===== config.mk =====
export PLATFORM = asap7
export DESIGN_NAME = rx_fc_credit_tracker
export DESIGN_NICKNAME = d
export VERILOG_FILES = /design/src/rtl/rx_fc_pkg.sv /design/src/rtl/rx_fc_fifo.sv /design/src/rtl/rx_fc_credit_tracker.sv
export SDC_FILE = /design/constraint.sdc
export NUM_CORES = 1
export LEC_CHECK = 0
export BUFFER_PORTS_ARGS = -buffer_cell BUFx2_ASAP7_75t_R
export CAP_MARGIN = 30
export CORE_MARGIN = 0.75
export CORE_UTILIZATION = 40
export CORNER = WC
export CTS_BUF_LIST = BUFx4_ASAP7_75t_R
export DETAILED_ROUTE_END_ITERATION = 7
export MAX_ROUTING_LAYER = M5
export PLACE_DENSITY = 0.57
export SLEW_MARGIN = 15
export SYNTH_ARGS = -nofsm -noshare
export SYNTH_HDL_FRONTEND = slang
export SYNTH_HIERARCHICAL = 1
export SYNTH_MINIMUM_KEEP_SIZE = 0
export SYNTH_SLANG_ARGS = --single-unit

===== constraint.sdc =====
# times in ps, capacitances in fF
create_clock -name clk -period 870 [get_ports clk]
set_clock_uncertainty 15 [all_clocks]
set_input_delay 174 -clock clk [delete_from_list [all_inputs] [get_ports clk]]
set_output_delay 174 -clock clk [all_outputs]
set_load 10 [all_outputs]

===== src/rtl/rx_fc_pkg.sv =====
// Shared definitions for the receive-side flow-control credit tracker.
// Credit type encodings, type index width and UpdateFC state machine states.
package rx_fc_pkg;

    localparam int FC_NUM_TYPES = 6;
    localparam int TYPE_W       = $clog2(FC_NUM_TYPES);

    localparam logic [TYPE_W-1:0] PH   = TYPE_W'(0);
    localparam logic [TYPE_W-1:0] PD   = TYPE_W'(1);
    localparam logic [TYPE_W-1:0] NPH  = TYPE_W'(2);
    localparam logic [TYPE_W-1:0] NPD  = TYPE_W'(3);
    localparam logic [TYPE_W-1:0] CPLH = TYPE_W'(4);
    localparam logic [TYPE_W-1:0] CPLD = TYPE_W'(5);

    typedef enum logic {
        IDLE = 1'b0,
        SEND = 1'b1
    } fc_state_t;

endpackage


===== src/rtl/rx_fc_fifo.sv =====
// Per-type receive buffer with registered read data.
// Pointers carry one wrap bit so full and empty are distinguishable.
module rx_fc_fifo #(
    parameter int DATA_WIDTH = 8,
    parameter int FIFO_DEPTH = 16
) (
    input  logic                  clk,
    input  logic                  rst,
    input  logic                  wr_en,
    input  logic [DATA_WIDTH-1:0] wr_data,
    input  logic                  rd_en,
    output logic [DATA_WIDTH-1:0] rd_data,
    output logic                  empty,
    output logic                  full
);

    localparam int AW = $clog2(FIFO_DEPTH);

    logic [DATA_WIDTH-1:0] mem [FIFO_DEPTH];
    logic [AW:0]           wr_ptr;
    logic [AW:0]           rd_ptr;
    logic                  do_wr;
    logic                  do_rd;

    assign empty = (wr_ptr == rd_ptr);
    assign full  = (wr_ptr[AW] != rd_ptr[AW]) &&
                   (wr_ptr[AW-1:0] == rd_ptr[AW-1:0]);
    assign do_wr = wr_en && !full;
    assign do_rd = rd_en && !empty;

    // Storage array; contents are don't-care while the pointers say empty.
    always_ff @(posedge clk) begin
        if (do_wr) mem[wr_ptr[AW-1:0]] <= wr_data;
    end

    // Pointer advance and registered read-out.
    always_ff @(posedge clk or posedge rst) begin
        if (rst) begin
            wr_ptr  <= '0;
            rd_ptr  <= '0;
            rd_data <= '0;
        end else begin
            if (do_wr) wr_ptr <= wr_ptr + 1'b1;
            if (do_rd) begin
                rd_ptr  <= rd_ptr + 1'b1;
                rd_data <= mem[rd_ptr[AW-1:0]];
            end
        end
    end

endmodule


===== src/rtl/rx_fc_credit_tracker.sv =====
// Receive buffers per credit type plus credit-limit tracking.
// Returned credits are advertised via round-robin UpdateFC requests.
module rx_fc_credit_tracker
    import rx_fc_pkg::*;
#(
    parameter int DATA_WIDTH    = 8,
    parameter int FIFO_DEPTH    = 16,
    parameter int NUM_TYPES     = 6,
    parameter int CREDIT_WIDTH  = 12,
    parameter int UPDATE_PERIOD = 1024
) (
    input  logic                              clk,
    input  logic                              rst,
    input  logic                              in_valid,
    input  logic [TYPE_W-1:0]                 in_type,
    input  logic [DATA_WIDTH-1:0]             in_data,
    output logic                              in_ready,
    input  logic [NUM_TYPES-1:0]              rd_en,
    output logic [NUM_TYPES*DATA_WIDTH-1:0]   rd_data,
    output logic [NUM_TYPES-1:0]              empty,
    output logic [NUM_TYPES-1:0]              full,
    output logic [NUM_TYPES*CREDIT_WIDTH-1:0] credit_limit,
    output logic                              fc_valid,
    output logic [TYPE_W-1:0]                 fc_type,
    output logic [CREDIT_WIDTH-1:0]           fc_credit,
    input  logic                              fc_ready,
    output logic [NUM_TYPES-1:0]              overflow_err,
    output logic                              type_err
);

    logic [NUM_TYPES-1:0]    wr_en;
    logic [NUM_TYPES-1:0]    rd_ok;
    logic [NUM_TYPES-1:0]    pend;
    logic [NUM_TYPES-1:0]    clr;
    logic [CREDIT_WIDTH-1:0] limit_q [NUM_TYPES];
    logic [TYPE_W-1:0]       rr_ptr;
    logic [TYPE_W-1:0]       grant;
    logic [TYPE_W-1:0]       idx;
    logic                    any;
    logic                    type_ok;
    logic                    sel_full;
    logic                    refresh;
    fc_state_t               state;

    // Ingress acceptance: refuse out-of-range types and full buffers.
    always_comb begin
        type_ok  = (32'(in_type) < NUM_TYPES);
        sel_full = 1'b0;
        wr_en    = '0;
        for (int i = 0; i < NUM_TYPES; i++) begin
            if (in_type == TYPE_W'(i)) sel_full = full[i];
        end
        in_ready = type_ok && !sel_full;
        for (int i = 0; i < NUM_TYPES; i++) begin
            wr_en[i] = in_valid && in_ready && (in_type == TYPE_W'(i));
        end
    end

    assign rd_ok = rd_en & ~empty;

    for (genvar i = 0; i < NUM_TYPES; i++) begin : g_type
        rx_fc_fifo #(
            .DATA_WIDTH(DATA_WIDTH),
            .FIFO_DEPTH(FIFO_DEPTH)
        ) u_fifo (
            .clk    (clk),
            .rst    (rst),
            .wr_en  (wr_en[i]),
            .wr_data(in_data),
            .rd_en  (rd_en[i]),
            .rd_data(rd_data[i*DATA_WIDTH +: DATA_WIDTH]),
            .empty  (empty[i]),
            .full   (full[i])
        );
        assign credit_limit[i*CREDIT_WIDTH +: CREDIT_WIDTH] = limit_q[i];
    end

    if (UPDATE_PERIOD > 0) begin : g_tmr
        localparam int TMR_W = (UPDATE_PERIOD > 1) ? $clog2(UPDATE_PERIOD) : 1;
        logic [TMR_W-1:0] timer;
        assign refresh = (timer == TMR_W'(UPDATE_PERIOD - 1));
        // Free-running refresh timer forcing a periodic UpdateFC sweep.
        always_ff @(posedge clk or posedge rst) begin
            if (rst)          timer <= '0;
            else if (refresh) timer <= '0;
            else              timer <= timer + 1'b1;
        end
    end else begin : g_no_tmr
        assign refresh = 1'b0;
    end

    // Credit limits advance only when the consumer frees a buffer slot.
    always_ff @(posedge clk or posedge rst) begin
        if (rst) begin
            for (int i = 0; i < NUM_TYPES; i++) limit_q[i] <= CREDIT_WIDTH'(FIFO_DEPTH);
        end else begin
            for (int i = 0; i < NUM_TYPES; i++) begin
                if (rd_ok[i]) limit_q[i] <= limit_q[i] + 1'b1;
            end
        end
    end

    // Round-robin pick of the first pending type starting at rr_ptr.
    always_comb begin
        grant = '0;
        any   = 1'b0;
        idx   = '0;
        clr   = '0;
        for (int k = 0; k < NUM_TYPES; k++) begin
            idx = TYPE_W'((int'(rr_ptr) + k) % NUM_TYPES);
            if (!any && pend[idx]) begin
                any   = 1'b1;
                grant = idx;
            end
        end
        if (state == IDLE && any) clr[grant] = 1'b1;
    end

    // UpdateFC state machine; new reads re-arm pend even mid-send.
    always_ff @(posedge clk or posedge rst) begin
        if (rst) begin
            state     <= IDLE;
            pend      <= '0;
            rr_ptr    <= '0;
            fc_valid  <= 1'b0;
            fc_type   <= '0;
            fc_credit <= '0;
        end else begin
            pend <= (pend & ~clr) | rd_ok | {NUM_TYPES{refresh}};
            unique case (state)
                IDLE: begin
                    if (any) begin
                        state     <= SEND;
                        fc_valid  <= 1'b1;
                        fc_type   <= grant;
                        fc_credit <= limit_q[grant];
                    end
                end
                SEND: begin
                    if (fc_ready) begin
                        state    <= IDLE;
                        fc_valid <= 1'b0;
                        rr_ptr   <= (fc_type == TYPE_W'(NUM_TYPES - 1)) ?
                                    '0 : fc_type + 1'b1;
                    end
                end
                default: state <= IDLE;
            endcase
        end
    end

    // Sticky error flags for dropped ingress words.
    always_ff @(posedge clk or posedge rst) begin
        if (rst) begin
            overflow_err <= '0;
            type_err     <= 1'b0;
        end else if (in_valid && !in_ready) begin
            if (type_ok) overflow_err <= overflow_err | (NUM_TYPES'(1) << in_type);
            else         type_err     <= 1'b1;
        end
    end

endmodule


==> run_results.csv, run 1 <==
group,metric,value,unit
outcome,outcome,"finished clean",
die,core-area,0.00180,sq mm
global_route,overflow,0,
power_and_ir_drop,power_frac_clock,17.8,%
setup_path,worstRegToRegCells,14,
setup_path,crit_top_cell,"AND3x1",
logic_synthesis,syn_area,723,sq um
logic_synthesis,synth_comb_area_leader,"compound AO/OA/AOI/OAI gates",
die,die_w,44.0,microns
setup_path,cpPeakStageDelay,129,ps
setup_path,path_cells,"XNOR2x2 > OR5x2 > INVx4 > AND2x2 > AO21x1 > OA21x2 > OAI21x1 > BUFx3 > AND2x2 > AND3x1 > AND3x1 > AND3x1 > NOR2x1 > AO21x2",
power_and_ir_drop,internal_power,3.16,mW
place,dp_hpwl,10100,microns
sta,max_freq,1200,MHz
power_and_ir_drop,seq_power_share,38.1,%
die,start_util,40.1,%
clock_tree,h-tree-depth,4,
flow_run,maxCapViolCount,0,
die,die_area,0.00194,sq mm
sta,worst_hold_slack,32.1,ps
layout,layoutNonFillerInstCount,5997,
logic_synthesis,synth.most_common_cell,"AO21x1",
drt,drtAntennaViolNets,0,
drt,vias,45600,
logic_synthesis,netlist_instances,5097,
layout,final_area,763,sq um
global_route,grt_pass1_wl,23300,microns
logic_synthesis,synthTopCellsByArea,"DFFHQNx1 31%, DFFASRHQNx1 12%, AO21x1 10%, NOR2x1 6.9%, AND2x2 4.7%",
layout,num_antenna_cells,0,
logic_synthesis,synth_cell_types,49,
clock_tree,path_clk_slew,26,ps
logic_synthesis,ys.flop_type,"DFFHQNx1",
sta,grt_setup_unrepaired,"false",
layout,synthToLayoutAreaGrowth,5.51,%
drt,drtIter0Drc,914,
power_and_ir_drop,power_density,6560,mW/mm^2
clock_tree,cts_root_buf,"BUFx4",
layout,drive_gt1_share,32.8,%
clock_tree,cts_tree,"done",
power_and_ir_drop,ir_drop,3.34,mV
place,gp_congestion,0.604,
clock_tree,clock-sinks,991,
setup_path,critPathArrivalTime,1002,ps
logic_synthesis,synth-simple-area-share,22.5,%
drt,drtPass1Iterations,4,
setup_path,critPathMaxFanout,16,
layout,num-nets-final,5472,
power_and_ir_drop,leakage,8920,nW
global_route,grt_max_degree,69,
place,dp_cells,5630,
logic_synthesis,synth_compound_area_share,23.8,%
sta,finalSetupTns,0,ps
logic_synthesis,netlist_top_cells_count,"842 x AO21x1, 768 x DFFHQNx1, 571 x NOR2x1, 387 x AND2x2, 250 x NAND2x1",
logic_synthesis,postSynthAreaPerCell,0.142,sq um
clock_tree,clk_latency,196,ps
die,floorplan.rows,157,
place,preCtsSetupSlack,20.5,ps
setup_path,cp_num_cells,14,
drt,routedWlPerCell,2.60,microns
logic_synthesis,yosysTopAreaCell,"DFFHQNx1",
place,placed_area,727,sq um
clock_tree,numCtsBuffers,183,
setup_path,slowest_stage,"AND3x1",
logic_synthesis,ys_seq_elements,991,
drt,drcViolationCount,0,
logic_synthesis,synth_xor_area_share,3.56,%
setup_path,path_class,"reg2reg",
logic_synthesis,ys_seq_area_share,42.7,%
logic_synthesis,synth_top_area_share,31.0,%
sta,finalWorstSetupSlack,35.0,ps
sta,layout_min_cycle_time,835,ps
setup_path,startpoint_type,"flop",
die,dieHeight,44.0,microns
global_route,grt_pass1_vias,40700,
setup_path,cp.required,1037,ps
sta,worst_pin_slew,256,ps
sta,relSlewSlack,20.1,%
sta,setup_viol_count_final,0,
logic_synthesis,yosys_warnings,38,
global_route,grt_usage,12.3,%
drt,wl_m2,6720,microns
drt,routed_via_density,7.61,
power_and_ir_drop,pwr-share-comb,44.2,%
drt,wirelength,15600,microns
setup_path,crit_family,"simple AND/OR/NAND/NOR gates",
setup_path,endpoint_kind,"flop",
setup_path,cp_num_buf_inv,2,
die,ioPinCount,177,
power_and_ir_drop,switching_share,36.6,%
hold_path,hp-class,"in2reg",
sta,finalHoldViolations,0,
drt,wl_m3,7510,microns
hold_path,min_path_cells,3,
power_and_ir_drop,netSwitchingPower,1.83,mW
logic_synthesis,synth_fa_ha_area_share,0.0363,%
sta,final.period_utilization,96.0,%
drt,dr_wl_m4,1030,microns
logic_synthesis,async_flop_share,22.5,%
sta,slew_violations,0,
place,io_buffer_count,176,
clock_tree,cts_buffer_depth,3,
## state kept, by name, indices dropped and copies added, names as in the netlist
name and cells:
credit_limit 72, fc_credit 12, fc_type 3, fc_valid 1, g_tmr.timer 10, g_type.u_fifo/mem 768
g_type.u_fifo/rd_data 48, g_type.u_fifo/rd_ptr 30, g_type.u_fifo/wr_ptr 30, overflow_err 6, pend 6, rr_ptr 3
state 1, type_err 1
## repair_timing
| item | 4_1_cts | 5_1_grt |
|---|---|---|
| setup buffers | 3 | 8 |
| hold buffers | 2 | 5 |
| hold endpoints to repair | 5 | 23 |
| gates resized for setup | 2 | 5 |
| endpoints found under the setup margin | 1 | 1 |
## cell type report
cell class | instances | area, sq um
Clock buffer | 300 | 30.6
Tie cell | 223 | 9.75
Sequential cell | 991 | 308
Timing Repair Buffer | 364 | 29.3
Inverter | 213 | 9.70
Multi-Input combinational cell | 3475 | 361
Tap cell | 393 | 11.5
Clock inverter | 38 | 2.46
Fill cell | 8850 | 1040
## power by group through the flow
stage	sequential [mW]	combinational, mW	clock [mW]
after CTS	1.91	2.21	0.903
after global routing	1.93	2.31	0.948
after detailed placement	1.94	2.20	0
after global placement	1.94	2.19	0
after floorplan	1.92	1.97	0
final	1.90	2.21	0.888
## final timing paths
path	start	to	slack, ps
max	g_type[5].u_fifo/rd_ptr[4]	g_type[1].u_fifo/mem[5][6]	35
min	in_data[6]	g_type[4].u_fifo/mem[15][6]	32
max reg2reg	g_type[5].u_fifo/rd_ptr[4]	g_type[1].u_fifo/mem[5][6]	35
min reg2reg	g_type[3].u_fifo/mem[9][5]	g_type[3].u_fifo/mem[9][5]	60
max in group asynchronous	rst	g_type[1].u_fifo/rd_data[0]	602
min in group asynchronous	rst	credit_limit[13]	48
## kinds of logic (layout without fill, tap and decap cells)
kind of cell | count (synthesis) | count (layout)
flops | 991 | 991
xor+xnor | 160 | 160
simple gates | 1679 | 1679
buf+inv | 624 | 915
fa+ha+maj | 2 | 2
compound gates | 1634 | 1634
other cells | 7 | 223
## worst reg2reg max path: stages, from the launching register on
cell         delay (ps)
DFFASRHQNx1         113
XNOR2x2              54
OR5x2                37
INVx4                18
AND2x2               37
AO21x1               32
OA21x2               38
OAI21x1              17
BUFx3                37
AND2x2               34
AND3x1               88
AND3x1               82
AND3x1              129
NOR2x1               46
AO21x2               45
## per-layer routing
| layer | share of wire, % | GRT usage (%) | vias to the layer above |
|---|---|---|---|
| M1 | - | - | 17800 |
| M2 | 43 | 23.3 | 25900 |
| M3 | 48 | 18.9 | 1660 |
| M4 | 6.6 | 1.98 | 322 |
| M5 | 2.1 | 1.75 | 0 |
| M6 | 0 | - | 0 |
| M7 | 0 | - | - |
## metrics by stage
stage,util (%),power (mW)
4_1_cts,42.2,5.02
3_5_place_dp,40.3,4.14
5_1_grt,42.3,5.18
6_report,42.3,5.00
2_1_floorplan,-,3.89
3_3_place_gp,40.3,4.13
## cell usage in the layout, fill, tap and decap left out, types with 92 or more instances in the layout
cell,instances
AO21x1,842
AND3x1,126
AO21x2,120
XNOR2x2,111
DFFHQNx1,768
BUFx2,301
BUFx4,300
OAI21x1,172
OR2x2,92
NOR2x1,571
OA21x2,135
INVx1,200
NAND2x1,250
TIEHIx1,223
AND2x2,387
DFFASRHQNx1,223
Power figures use the tool's default switching activity.
==> run 2: changes to the inputs <==
--- a/config.mk
+++ b/config.mk
@@ -13,2 +13,3 @@
 export CTS_BUF_LIST = BUFx4_ASAP7_75t_R
+export CTS_CLUSTER_SIZE = 25
 export DETAILED_ROUTE_END_ITERATION = 7
==> constraint.sdc (replaced) <==
# times in ps, capacitances in fF
create_clock -name clk -period 870 [get_ports clk]
set_clock_uncertainty 15 [all_clocks]
set_input_delay 0 -clock clk [delete_from_list [all_inputs] [get_ports clk]]
set_output_delay 0 -clock clk [all_outputs]
set_load 10 [all_outputs]
==> run_results.csv, run 2 (synthesis gave the netlist of run 1 again) <==
group,metric,value,unit
outcome,outcome,"finished clean",
setup_path,slowest_stage,"AND3x1",
die,start_util,40.1,%
setup_path,worstRegToRegCells,13,
place,placed_area,724,sq um
clock_tree,clk_latency,195,ps
sta,worst_pin_slew,265,ps
clock_tree,cts_root_buf,"BUFx4",
layout,final_area,770,sq um
clock_tree,path_clk_slew,28,ps
die,floorplan.rows,157,
drt,drcViolationCount,0,
drt,drtPass1Iterations,6,
sta,setup_viol_count_final,0,
setup_path,startpoint_type,"flop",
layout,drive_gt1_share,34.1,%
layout,synthToLayoutAreaGrowth,6.50,%
setup_path,endpoint_kind,"flop",
clock_tree,cts_tree,"done",
drt,drtAntennaViolNets,0,
place,io_buffer_count,176,
die,ioPinCount,177,
setup_path,crit_family,"simple AND/OR/NAND/NOR gates",
layout,num_antenna_cells,0,
power_and_ir_drop,ir_drop,3.87,mV
setup_path,path_class,"reg2reg",
drt,vias,46500,
sta,worst_hold_slack,28.5,ps
flow_run,maxCapViolCount,0,
global_route,grt_pass1_wl,24100,microns
setup_path,cp.required,1035,ps
die,die_area,0.00194,sq mm
sta,finalHoldViolations,0,
setup_path,cpPeakStageDelay,130,ps
setup_path,critPathArrivalTime,1004,ps
sta,max_freq,1190,MHz
power_and_ir_drop,power_density,6480,mW/mm^2
drt,routedWlPerCell,2.63,microns
global_route,grt_max_degree,69,
setup_path,r2r_end,"g_type[2].u_fifo/mem[8][5]",
sta,final.period_utilization,96.5,%
setup_path,path_cells,"XNOR2x2 > OR5x2 > INVx2 > AND2x2 > AO21x1 > OA21x2 > OAI21x1 > AND3x1 > AND3x1 > BUFx2 > AND3x1 > NOR2x1 > AO21x2",
die,core-area,0.00180,sq mm
global_route,overflow,0,
setup_path,r2r-start,"g_type[5].u_fifo/wr_ptr[4]",
place,preCtsSetupSlack,49.7,ps
setup_path,r2r_slack,31,ps
clock_tree,clock-sinks,991,
sta,layout_min_cycle_time,839,ps
sta,finalWorstSetupSlack,30.7,ps
clock_tree,cts_buffer_depth,3,
power_and_ir_drop,power,4.99,mW
power_and_ir_drop,leakage,8980,nW
layout,num-nets-final,5591,
drt,routed_via_density,7.62,
sta,finalSetupTns,0,ps
setup_path,crit_top_cell,"AND3x1",
setup_path,cp_num_buf_inv,2,
die,die_w,44.0,microns
place,dp_hpwl,10100,microns
setup_path,critPathMaxFanout,16,
layout,final_common_cell,"AO21x1",
global_route,grt_usage,12.7,%
place,gp_congestion,0.609,
die,dieHeight,44.0,microns
layout,final_cell_mix,"842 x AO21x1, 768 x DFFHQNx1, 571 x NOR2x1",
drt,drtIter0Drc,1011,
clock_tree,numCtsBuffers,182,
sta,relSlewSlack,17.3,%
global_route,grt_pass1_vias,41700,
hold_path,hp-class,"in2async",
drt,wirelength,16100,microns
clock_tree,h-tree-depth,4,
sta,grt_setup_unrepaired,"false",
sta,slew_violations,0,
layout,largest_reg_flops,768,
-- run 2: layer usage --
metal / routed length, microns / vias up / part of all wire (%) / track usage (%)
M7: 0 / - / 0 / -
M5: 365 / 0 / 2.3 / 1.93
M6: 0 / 0 / 0 / -
M1: - / 18000 / - / -
M3: 7720 / 1899 / 48 / 19.5
M2: 6920 / 26300 / 43 / 24.1
M4: 1080 / 344 / 6.7 / 2.09
-- run 2: worst register-to-register path, stage delays in order (launching register included) --
cell	delay (ps)
DFFASRHQNx1	115
XNOR2x2	54
OR5x2	34
INVx2	19
AND2x2	35
AO21x1	32
OA21x2	38
OAI21x1	21
AND3x1	56
AND3x1	96
BUFx2	86
AND3x1	131
NOR2x1	50
AO21x2	46
-- run 2: report_power, final --
part | internal, mW | total (mW) | switching [mW]
sequential | 1.67 | 1.90 | 0.227
clock | 0.469 | 0.866 | 0.396
combinational | 1.01 | 2.22 | 1.21
total | 3.15 | 4.99 | 1.83
-- run 2: worst max path at each step --
stage                                     startpoint                           to  slack, ps  cells after the start
after floorplan           g_type[1].u_fifo/wr_ptr[2]  g_type[3].u_fifo/mem[10][5]          9                     15
after global placement    g_type[5].u_fifo/wr_ptr[4]   g_type[5].u_fifo/mem[3][6]         54                     13
after detailed placement  g_type[5].u_fifo/wr_ptr[4]   g_type[5].u_fifo/mem[3][5]         50                     13
after CTS                 g_type[5].u_fifo/wr_ptr[4]   g_type[2].u_fifo/mem[1][6]         37                     13
after global routing      g_type[5].u_fifo/wr_ptr[4]   g_type[2].u_fifo/mem[1][6]          9                     13
final                     g_type[5].u_fifo/wr_ptr[4]   g_type[2].u_fifo/mem[8][5]         31                     13
-- run 2: layout make-up --
class / count / area, sq um
Fill cell: 8853 / 1030
Multi-Input combinational cell: 3475 / 361
Tap cell: 393 / 11.5
Inverter: 213 / 9.62
Sequential cell: 991 / 308
Clock inverter: 36 / 2.14
Clock buffer: 290 / 29.6
Tie cell: 223 / 9.75
Timing Repair Buffer: 484 / 37.9
-- run 2: repair_timing --
action | CTS | global route
hold buffers | 165 | 3
endpoints found under the setup margin | 0 | 0
setup buffers | 0 | 0
endpoints found under the hold margin | 1103 | 12
-- run 2: per-stage QoR --
step | std cells | util [%]
2_1_floorplan | 5313 | -
3_3_place_gp | 5607 | 40.2
3_5_place_dp | 5607 | 40.2
4_1_cts | 6098 | 42.7
5_1_grt | 6105 | 42.7
6_report | 6105 | 42.7
==> run 3: changes to the inputs <==
Settings changed: PLACE_DENSITY 0.57 to 0.55.
Clock period 870 ps to 840 ps, I/O delays scaled along.
==> run_results.csv, run 3 (synthesis gave the netlist of run 1 again) <==
group,metric,value,unit
outcome,outcome,"finished clean",
flow_run,maxCapViolCount,0,
power_and_ir_drop,leakage,9060,nW
sta,finalHoldViolations,0,
setup_path,critPathMaxFanout,15,
drt,wirelength,16300,microns
power_and_ir_drop,power_density,6720,mW/mm^2
layout,num-nets-final,5611,
layout,final_common_cell,"AO21x1",
setup_path,path_cells,"BUFx3 > NAND2x1 > OA211x2 > OA21x2 > AO21x1 > OR4x1 > AO32x2 > NAND2x1 > OA21x2 > OA221x2",
global_route,grt_pass1_wl,24400,microns
setup_path,path_class,"reg2reg",
sta,setup_viol_count_final,0,
drt,wl_m3,7760,microns
die,die_area,0.00194,sq mm
clock_tree,cts_buffer_depth,3,
global_route,overflow,0,
die,dieHeight,44.0,microns
drt,drcViolationCount,0,
drt,vias,47000,
sta,finalSetupTns,0,ps
drt,routed_via_density,7.66,
setup_path,endpoint_kind,"flop",
clock_tree,cts_root_buf,"BUFx4",
power_and_ir_drop,power,5.19,mW
drt,dr_wl_m4,1120,microns
die,start_util,40.1,%
drt,drtIter0Drc,851,
die,die_w,44.0,microns
clock_tree,clock-sinks,991,
layout,largest_reg_flops,768,
layout,drive_gt1_share,34.4,%
sta,relSlewSlack,17.3,%
setup_path,slowest_stage,"DFFASRHQNx1",
sta,max_freq,1230,MHz
layout,synthToLayoutAreaGrowth,6.86,%
die,core-area,0.00180,sq mm
place,gp_congestion,0.610,
global_route,grt_max_degree,69,
setup_path,cp.required,989,ps
sta,layout_min_cycle_time,811,ps
clock_tree,path_clk_slew,28,ps
drt,wl_m2,7140,microns
die,ioPinCount,177,
setup_path,cpPeakStageDelay,160,ps
drt,drtAntennaViolNets,0,
drt,drtPass1Iterations,6,
sta,slew_violations,0,
layout,fillers,9047,
layout,fin_util,42.9,%
sta,final.period_utilization,96.5,%
clock_tree,h-tree-depth,4,
clock_tree,cts_tree,"done",
hold_path,hp-class,"in2reg",
place,io_buffer_count,176,
layout,final_cell_mix,"842 x AO21x1, 768 x DFFHQNx1, 571 x NOR2x1",
layout,num_antenna_cells,0,
global_route,grt_pass1_vias,41600,
sta,grt_setup_unrepaired,"false",
global_route,grt_usage,12.9,%
drt,routedWlPerCell,2.66,microns
power_and_ir_drop,ir_drop,3.50,mV
clock_tree,clk_latency,197,ps
clock_tree,numCtsBuffers,182,
setup_path,startpoint_type,"flop",
place,dp_hpwl,10300,microns
die,floorplan.rows,157,
setup_path,critPathArrivalTime,960,ps
sta,worst_pin_slew,265,ps
-- run 3: layout make-up --
class / count / area (sq um) / share of cell area, %
clock buffer: 292 / 29.8 / 3.86
clock inverter: 37 / 2.41 / 0.311
inverter: 213 / 9.70 / 1.26
multi-input combinational: 3475 / 361 / 46.7
sequential: 991 / 308 / 39.9
tap: 393 / 11.5 / 1.48
tie: 223 / 9.75 / 1.26
timing repair buffer: 504 / 39.9 / 5.17
-- run 3: worst paths after layout --
| check | start | to | slack [ps] | depth (start not counted) |
|---|---|---|---|---|
| max | rr_ptr[0] | fc_credit[1] | 29 | 10 |
| min | in_data[3] | g_type[0].u_fifo/mem[0][3] | 26 | 8 |
| max reg2reg | rr_ptr[0] | fc_credit[1] | 29 | 10 |
| min reg2reg | g_type[1].u_fifo/mem[9][3] | g_type[1].u_fifo/mem[9][3] | 60 | 1 |
| max in group asynchronous | rst | g_type[2].u_fifo/rd_data[2] | 586 | 11 |
| min in group asynchronous | rst | g_type[1].u_fifo/wr_ptr[0] | 49 | 9 |
-- run 3: report_power, final --
group | internal, mW | leakage [nW] | switching [mW] | total (mW)
logic | 1.05 | 5400 | 1.26 | 2.32
clock network | 0.491 | 514 | 0.412 | 0.903
registers | 1.73 | 3140 | 0.237 | 1.97
-- run 3: worst max-delay path, delay by kind of cell, from the launching register on --
kind                   cells  cell delay (ps)
AO/OA/AOI/OAI              6              329
buffers and inverters      1               73
flip-flops                 1              160
AND/OR/NAND/NOR            3              197
-- run 3: metal layers --
metal	up-vias	part of all wire, %	track usage [%]
M7	-	0	-
M6	0	0	-
M5	0	1.9	1.77
M4	331	6.8	2.04
M3	1887	48	19.5
M2	26700	44	25.2
M1	18000	-	-
-- run 3: per-stage QoR --
stage | cells | worst slack (ps) | instance area (sq um) | hold slack (ps)
after global routing | 6128 | 4.61 | 773 | -0.304
final | 6128 | 29.2 | 773 | 26.4
after floorplan | 5313 | 1.40 | 733 | -2.28
after global placement | 5632 | 47.7 | 727 | 39.3
after detailed placement | 5632 | 43.2 | 727 | 40.6
after CTS | 6110 | 30.3 | 771 | 0.407
-- run 3: repair_timing --
item | CTS | global route
setup buffers | 0 | 0
hold endpoints to repair | 1110 | 47
hold buffers | 149 | 8
